### src/rtl/instruction_fetch_unit.sv
// Fetch stage: drives the instruction-memory address, registers the returned word
// for decode, resolves unconditional JMP locally and accepts taken-branch redirects.
module instruction_fetch_unit #(
  parameter int unsigned      PC_W     = 8,
  parameter int unsigned      INS_W    = 24,
  parameter logic [PC_W-1:0]  RESET_PC = '0,
  parameter logic [INS_W-1:0] NOP_INS  = '0
) (
  input  logic             clk,
  input  logic             reset,
  input  logic             stall,
  input  logic             br_taken,
  input  logic [PC_W-1:0]  br_target,
  input  logic [INS_W-1:0] imem_data,
  output logic [PC_W-1:0]  imem_addr,
  output logic             imem_rd_en,
  output logic [INS_W-1:0] ins,
  output logic [PC_W-1:0]  pc_dec,
  output logic             ins_valid
);

  localparam int unsigned OPC_W   = 5;
  localparam int unsigned OPC_MSB = INS_W - 1;
  localparam int unsigned OPC_LSB = INS_W - OPC_W;
  localparam int unsigned TGT_MSB = OPC_LSB - 1;
  localparam logic [OPC_W-1:0] JMP_OPC = 5'b11000;

  // FILL: no live word returning from memory; RUN: imem_data carries pc_m.
  typedef enum logic {
    ST_FILL = 1'b0,
    ST_RUN  = 1'b1
  } state_e;

  state_e           r_state;
  state_e           w_state_nxt;
  logic [PC_W-1:0]  r_pc_f;
  logic [PC_W-1:0]  r_pc_m;
  logic [INS_W-1:0] r_ins;
  logic [PC_W-1:0]  r_pc_dec;
  logic             r_ins_valid;

  logic [PC_W-1:0]  w_pc_f_nxt;
  logic [PC_W-1:0]  w_pc_m_nxt;
  logic [INS_W-1:0] w_ins_nxt;
  logic [PC_W-1:0]  w_pc_dec_nxt;
  logic             w_ins_valid_nxt;
  logic             w_is_jmp;
  logic [PC_W-1:0]  w_jmp_target;
  logic [PC_W-1:0]  w_pc_seq;

  assign w_is_jmp     = (r_state == ST_RUN) && !stall && !br_taken &&
                        (imem_data[OPC_MSB:OPC_LSB] == JMP_OPC);
  assign w_jmp_target = imem_data[TGT_MSB -: PC_W];
  assign w_pc_seq     = r_pc_f + PC_W'(1);

  // State register and fetch/decode pipeline registers.
  always_ff @(posedge clk or posedge reset) begin
    if (reset) begin
      r_state     <= ST_FILL;
      r_pc_f      <= RESET_PC;
      r_pc_m      <= '0;
      r_ins       <= NOP_INS;
      r_pc_dec    <= '0;
      r_ins_valid <= 1'b0;
    end else begin
      r_state     <= w_state_nxt;
      r_pc_f      <= w_pc_f_nxt;
      r_pc_m      <= w_pc_m_nxt;
      r_ins       <= w_ins_nxt;
      r_pc_dec    <= w_pc_dec_nxt;
      r_ins_valid <= w_ins_valid_nxt;
    end
  end

  // Next-state: redirect beats stall, stall beats JMP, JMP beats sequential fetch.
  always_comb begin
    w_state_nxt     = r_state;
    w_pc_f_nxt      = r_pc_f;
    w_pc_m_nxt      = r_pc_m;
    w_ins_nxt       = r_ins;
    w_pc_dec_nxt    = r_pc_dec;
    w_ins_valid_nxt = r_ins_valid;

    if (br_taken) begin
      w_pc_f_nxt      = br_target;
      w_state_nxt     = ST_FILL;
      w_ins_nxt       = NOP_INS;
      w_ins_valid_nxt = 1'b0;
    end else if (!stall) begin
      w_pc_m_nxt = r_pc_f;
      case (r_state)
        ST_RUN: begin
          w_ins_nxt       = imem_data;
          w_pc_dec_nxt    = r_pc_m;
          w_ins_valid_nxt = 1'b1;
        end
        default: begin
          w_ins_nxt       = NOP_INS;
          w_ins_valid_nxt = 1'b0;
        end
      endcase
      // A JMP squashes the word already in flight at pc_m+1.
      if (w_is_jmp) begin
        w_pc_f_nxt  = w_jmp_target;
        w_state_nxt = ST_FILL;
      end else begin
        w_pc_f_nxt  = w_pc_seq;
        w_state_nxt = ST_RUN;
      end
    end
  end

  assign imem_addr  = r_pc_f;
  assign imem_rd_en = !stall || br_taken;
  assign ins        = r_ins;
  assign pc_dec     = r_pc_dec;
  assign ins_valid  = r_ins_valid;

endmodule
### config.mk
export PLATFORM = asap7
export DESIGN_NAME = instruction_fetch_unit
export DESIGN_NICKNAME = d
export VERILOG_FILES = /design/src/rtl/instruction_fetch_unit.sv
export SDC_FILE = /design/constraint.sdc
export NUM_CORES = 1
export LEC_CHECK = 0
export ABC_AREA = 1
export ABC_CLOCK_PERIOD_IN_PS = 270
export BUFFER_PORTS_ARGS = -buffer_cell BUFx4_ASAP7_75t_R
export CAP_MARGIN = 20
export CORE_ASPECT_RATIO = 1.1
export CORE_MARGIN = 1.5
export CORE_UTILIZATION = 54
export CORNER = TC
export CTS_BUF_LIST = BUFx2_ASAP7_75t_R BUFx4_ASAP7_75t_R BUFx8_ASAP7_75t_R
export CTS_CLUSTER_SIZE = 12
export DETAILED_ROUTE_END_ITERATION = 12
export PLACE_DENSITY_LB_ADDON = 0.1
export REMOVE_ABC_BUFFERS = 1
export SLEW_MARGIN = 20
export SYNTH_ARGS = -nofsm -noshare
export SYNTH_HDL_FRONTEND = slang
export SYNTH_SLANG_ARGS = --single-unit
### constraint.sdc
# times in ps, capacitances in fF
create_clock -name clk -period 270 [get_ports clk]
set_input_delay 13.5 -clock clk [delete_from_list [all_inputs] [get_ports clk]]
set_output_delay 13.5 -clock clk [all_outputs]
set_load 10 [all_outputs]
==> summary.txt, run 1 <==
Total gr overflow: 0
Mapped cell area: 35.1 µm²
Hold Crit Start: imem_data[23]
CTS Buf Count: 5
Residual DRC count: 0
Fmax: 4060 MHz
Type of the most critical hold path: in -> reg
GP Congestion: 0.525
Worst-path fanout max: 4
Drt pass-1 iters: 3
Slew headroom: 0.288
Vias in the first global route: 2,909
Final design utilization: 0.847
Root Driver: BUFx2
Fin crit share: 0.911
Die span in x: 10.7 µm
Crit path launch type: register
First-pass GRT wire length: 1.41 mm
Unique masters post-synth: 22
DR vias: 2,992
N_diodes: 0
Final hold violations: 0
DR WL/cell: 1.74 µm
Clock Tree Buf Depth: 2
Worst r2r dst: imem_addr[7]
Synthesized instance count: 234
Most frequent cells in the layout: BUFx2, BUFx4, DFFASRHQNx1, TIEHIx1, INVx1
GRT Overall Usage: 0.0882
Chip height: 11.5 µm
VDD IR-drop max: 3.11 mV
Status: completed
Reg clk slew, reported paths: 45 ps
CTS sink count: 50
Layout Cells excl Fill: 496
Fin crit period: 246 ps
Syn avg cell area: 0.150 µm²
Share of cells above drive strength 1: 0.411
Nets: 471
RR Startpoint: imem_addr[0]
Initial DRC count: 119
Endpoints failing setup: 0
PwrDens: 9570 nW/µm²
Vias per inst: 6.03
Hold EP: ins[23]
Yosys reg bits: 50
Switch Pwr: 0.210 mW
Worst skew pair latency: 58 ps
Sequential fraction of the synthesis area: 0.540
Required time worst endpoint: 312 ps
Clk_skew: 6.09 ps
Syn-to-layout area delta: 49.9%
Largest net degree at the start of global routing: 51
Sw Share: 0.417
# rows: 30
Setup CP Type: reg -> reg
Core Box Area: 62.1 µm²
Final ANT Viol Nets: 0
H-tree depth: 2
Half-perimeter wire length after placement: 542 µm
Starting Density: 0.565
Pint: 0.293 mW
I/O Pins: 78
CTS tree: done
Fin. max-slew vios: 0
R2R depth: 7
Worst hold stages: 4
Comb pwr share: 0.412
I/O Buffers: 77
Commonest non-fill, non-tap cell in the layout: BUFx2
Wirelength, routed: 863 µm
Crit end category: register
LEAKAGE: 38.1 nW
Final setup margin: 23.9 ps
Dpl cells: 413
Worst Tran Pin Value: 228 ps
RSZ-0062 raised after global routing: false
Clock Power Share: 0.208
Reg2reg setup slack: 24 ps
Post-place setup slack: 37.4 ps
Max-cap viol count: 0
Flop pwr share: 0.380
Yosys Warn Count: 1
DIE AREA: 122 µm²
Worst Path Arrival: 288 ps
cell type report:
cell class	count	area (µm²)
timing repair buffer	157	13.9
fill	279	9.52
tie	50	2.19
inverter	51	2.26
clock inverter	2	0.146
clock buffer	6	0.539
multi-input combinational	120	12.9
sequential	50	19.0
tap	60	1.75
state kept, by name, summed over array words and instances (netlist names):
name and count:
imem_addr 8, ins 24, ins_valid 1, pc_dec 8, r_pc_m 8, r_state 1
how the worst max path moves through the flow:
stage | from | endpoint | slack, ps | cells past startpoint
2_1_floorplan | br_taken | imem_addr[7] | -7 | 6
3_3_place_gp | br_taken | imem_addr[4] | 40 | 6
3_5_place_dp | br_taken | imem_addr[5] | 37 | 6
4_1_cts | imem_addr[0] | imem_addr[7] | 26 | 7
5_1_grt | imem_addr[0] | imem_addr[6] | 14 | 7
6_report | imem_addr[0] | imem_addr[7] | 24 | 7
timing repair:
| action | 4_1_cts | 5_1_grt |
|---|---|---|
| gates resized for setup | 0 | 0 |
| setup buffers | 0 | 0 |
| hold buffers | 75 | 0 |
| hold endpoints to repair | 31 | 0 |
synth_stat cells (all sizes together):
cell type / number / area (µm²)
AND2: 2 / 0.175
TIEHI: 1 / 0.0437
NAND2: 9 / 0.904
OR2: 1 / 0.0875
AOI21: 5 / 0.583
AO32: 23 / 2.68
NOR2: 31 / 2.83
BUF: 12 / 0.962
OA21: 1 / 0.102
AO21: 18 / 1.57
AOI22: 7 / 1.02
INV: 51 / 2.25
XOR2: 4 / 0.642
AO22: 1 / 0.131
DFFASRHQN: 50 / 19.0
OAI21: 17 / 1.98
NAND3: 1 / 0.160
power groups by stage:
| stage | registers (mW) | logic (mW) | clock network (mW) |
|---|---|---|---|
| 3_3_place_gp | 0.196 | 0.184 | 0 |
| 2_1_floorplan | 0.195 | 0.130 | 0 |
| 5_1_grt | 0.192 | 0.215 | 0.111 |
| 3_5_place_dp | 0.197 | 0.185 | 0 |
| 6_report | 0.191 | 0.208 | 0.104 |
| 4_1_cts | 0.191 | 0.206 | 0.105 |
routing by layer:
metal  up-vias  wire length, µm  global-route usage
M3         254              442               0.186
M7           -                0                   0
M4          52              106              0.0344
M2        1570              268               0.177
M6           0                0                   0
M5           0               46              0.0328
M1        1116                -                   -
cell families (layout without fill, tap and decap cells):
family                 count (synthesis)  after routing  share of synthesized area
AO/OA/AOI/OAI                         72             72                      0.230
XOR/XNOR                               4              4                     0.0183
buffers and inverters                 63            216                     0.0914
flip-flops                            50             50                      0.540
other                                  1             50                    0.00125
AND/OR/NAND/NOR                       44             44                      0.118
per-stage QoR:
stage / area (µm²) / power, mW / hold WS (ps) / setup TNS (ps)
floorplan: 36.3 / 0.325 / 19.3 / -17.3
global route: 52.6 / 0.519 / 0.0332 / 0
CTS: 52.6 / 0.502 / 0.773 / 0
global placement: 46.4 / 0.380 / 45.1 / 0
detailed placement: 46.4 / 0.382 / 45.5 / 0
finish: 52.6 / 0.503 / 1.98 / 0
worst max-delay path: stages (launching register included):
cell,delay [ps]
DFFASRHQNx1,82
NOR2x1,32
NAND2x1,29
NOR2x1,23
NAND2x1,16
AOI21x1,12
OAI21x1,15
BUFx2,19
Note: power is estimated with default switching activity, not from simulation.
==> run 2, diff against run 1 <==
--- a/config.mk
+++ b/config.mk
@@ -7,15 +7,16 @@
 export LEC_CHECK = 0
 export ABC_AREA = 1
 export ABC_CLOCK_PERIOD_IN_PS = 270
-export BUFFER_PORTS_ARGS = -buffer_cell BUFx4_ASAP7_75t_R
 export CAP_MARGIN = 20
 export CORE_ASPECT_RATIO = 1.1
 export CORE_MARGIN = 1.5
-export CORE_UTILIZATION = 54
+export CORE_UTILIZATION = 60
 export CORNER = TC
 export CTS_BUF_LIST = BUFx2_ASAP7_75t_R BUFx4_ASAP7_75t_R BUFx8_ASAP7_75t_R
+export CTS_CLUSTER_DIAMETER = 20
 export CTS_CLUSTER_SIZE = 12
 export DETAILED_ROUTE_END_ITERATION = 12
+export DONT_BUFFER_PORTS = 1
 export PLACE_DENSITY_LB_ADDON = 0.1
 export REMOVE_ABC_BUFFERS = 1
 export SLEW_MARGIN = 20
==> summary.txt, run 2 (same netlist as run 1, synthesis figures left out) <==
Status: completed
CP peak stage delay: 67 ps (-16 ps)
Starting Density: 0.619 (+0.0544)
Routed wl M3: 430 µm (-2.7%)
GP Congestion: 0.538 (+2.5%)
Fin crit period: 249 ps (+2.74 ps)
Vias per inst: 6.21 (+3.0%)
Max-cap viol count: 0 (unchanged)
I/O Pins: 78 (unchanged)
Setup repair bufs after CTS: 0 (unchanged)
Initial DRC count: 73 (-39%)
Clk_skew: 6.26 ps (+0.163 ps)
DR WL/cell: 1.80 µm (+3.2%)
Root Driver: BUFx2
DR vias: 2,926 (-2.2%)
Slew headroom: 0.317 (+0.0290)
Reg clk slew, reported paths: 44 ps (about the same)
# rows: 29 (-3.3%)
Worst-path fanout max: 13 (+9)
Total gr overflow: 0 (unchanged)
Syn-to-layout area delta: 39.4%
GRT Overall Usage: 0.0888 (+0.000614)
M2 WL: 261 µm (-2.6%)
CTS tree: done
Most frequent cells in the layout: BUFx2, DFFASRHQNx1, TIEHIx1, INVx1, NOR2x1
Placed cell area: 40.6 µm² (-13%)
CTS sink count: 50 (unchanged)
Fin. max-slew vios: 0 (unchanged)
Setup_tns: 0 ps (unchanged)
PwrDens: 9600 nW/µm² (+0.29%)
Wire length on M4: 111 µm (+4.7%)
First-pass GRT wire length: 1.32 mm (-6.4%)
Worst skew pair latency: 58 ps (about the same)
Fin crit share: 0.922 (+0.0101)
Worst Path Arrival: 293 ps (+4 ps)
Required time worst endpoint: 314 ps (+2 ps)
Final ANT Viol Nets: 0 (unchanged)
H-tree depth: 2 (unchanged)
Wirelength, routed: 846 µm (-2.0%)
Vias in the first global route: 2,739 (-5.8%)
Residual DRC count: 0 (unchanged)
Type of the most critical hold path: in -> async
Setup CP Type: reg -> reg
Filler cells: 234 (-16%)
Final hold violations: 0 (unchanged)
Core Box Area: 56.7 µm² (-8.8%)
Drt pass-1 iters: 6 (+3)
CTS Buf Count: 5 (unchanged)
Crit path launch type: register
Worst-path cell chain: INVx2, NAND2x2, NOR2x2, NAND2x2, NOR2x1, OAI21x1, BUFx2, BUFx2
LEAKAGE: 33.3 nW (-13%)
Commonest non-fill, non-tap cell in the layout: BUFx2
RSZ-0062 raised after global routing: false
Final design utilization: 0.863 (+0.0166)
Final instance area: 48.9 µm² (-7.0%)
CP max stage cell: DFFASRHQNx1
Endpoints failing setup: 0 (unchanged)
Crit end category: register
Largest net degree at the start of global routing: 51 (unchanged)
Fmax: 4020 MHz (-1.1%)
Share of cells above drive strength 1: 0.380 (-0.0304)
N_diodes: 0 (unchanged)
CP Buf/Inv Count: 3 (+2)
Nets: 448 (-4.9%)
Pwr Total: 0.469 mW (-6.7%)
Chip height: 11.0 µm (-3.8%)
Max FFs per register: 24 (unchanged)
Half-perimeter wire length after placement: 505 µm (-6.8%)
I/O Buffers: 0 (-100%)
VDD IR-drop max: 2.50 mV (-20%)
Die span in x: 10.3 µm (-3.7%)
Worst Tran Pin Value: 219 ps (-9.27 ps)
Delay-heaviest family, CP: simple AND/OR/NAND/NOR gates
DIE AREA: 113 µm² (-7.3%)
Clock Tree Buf Depth: 2 (unchanged)
run 2: per-stage QoR:
stage	setup slack [ps]	cells	hold WS, ps
floorplan	-6.52	271	19.3
finish	21.2	471	0.770
global route	11.5	471	0.00303
CTS	9.89	467	-0.500
detailed placement	43.0	358	20.0
global placement	48.9	358	19.8
run 2: area by class of cell:
type                    instances  area (µm²)  area share
inverters                      51        2.26      0.0462
well taps                      58        1.69      0.0346
flip-flops and latches         50        19.0       0.387
multi-input cells             120        12.9       0.264
clock inverters                 1      0.0729     0.00149
tie cells                      50        2.19      0.0447
repair buffers                134        10.3       0.211
clock buffers                   7       0.510      0.0104
run 2: worst paths after layout:
path                            cells past startpoint            to  slack, ps         start
worst max-delay path                                8  imem_addr[3]         21       r_state
worst min-delay path                                2        ins[4]        0.8         reset
worst max register to register                      8  imem_addr[3]         21       r_state
worst min register to register                      1     ins_valid         55     ins_valid
max in group asynchronous                           2  imem_addr[0]        224         reset
min in group clk                                    5  imem_addr[6]          2  br_target[6]
run 2: report_power, final:
part	internal, mW	switching (mW)
clock network	0.0278	0.0681
logic	0.0598	0.122
registers	0.177	0.0141
run 2: metal layers:
metal / GRT usage / share of wire
M7: 0 / 0
M4: 0.0394 / 0.13
M2: 0.181 / 0.31
M3: 0.184 / 0.51
M5: 0.0284 / 0.050
M6: 0 / 0
run 2: worst reg2reg max path: cells and delay by family, from the launching register on:
kind	cells	stage delay (ps)
DFF	1	67
and+or+nand+nor	4	91
AOI/OAI and AO/OA	1	15
buffers and inverters	3	63
run 2: what timing repair did:
item,4_1_cts,5_1_grt
hold endpoints to repair,83,4
gates resized for setup,0,1
endpoints found under the setup margin,0,1
hold buffers,101,4
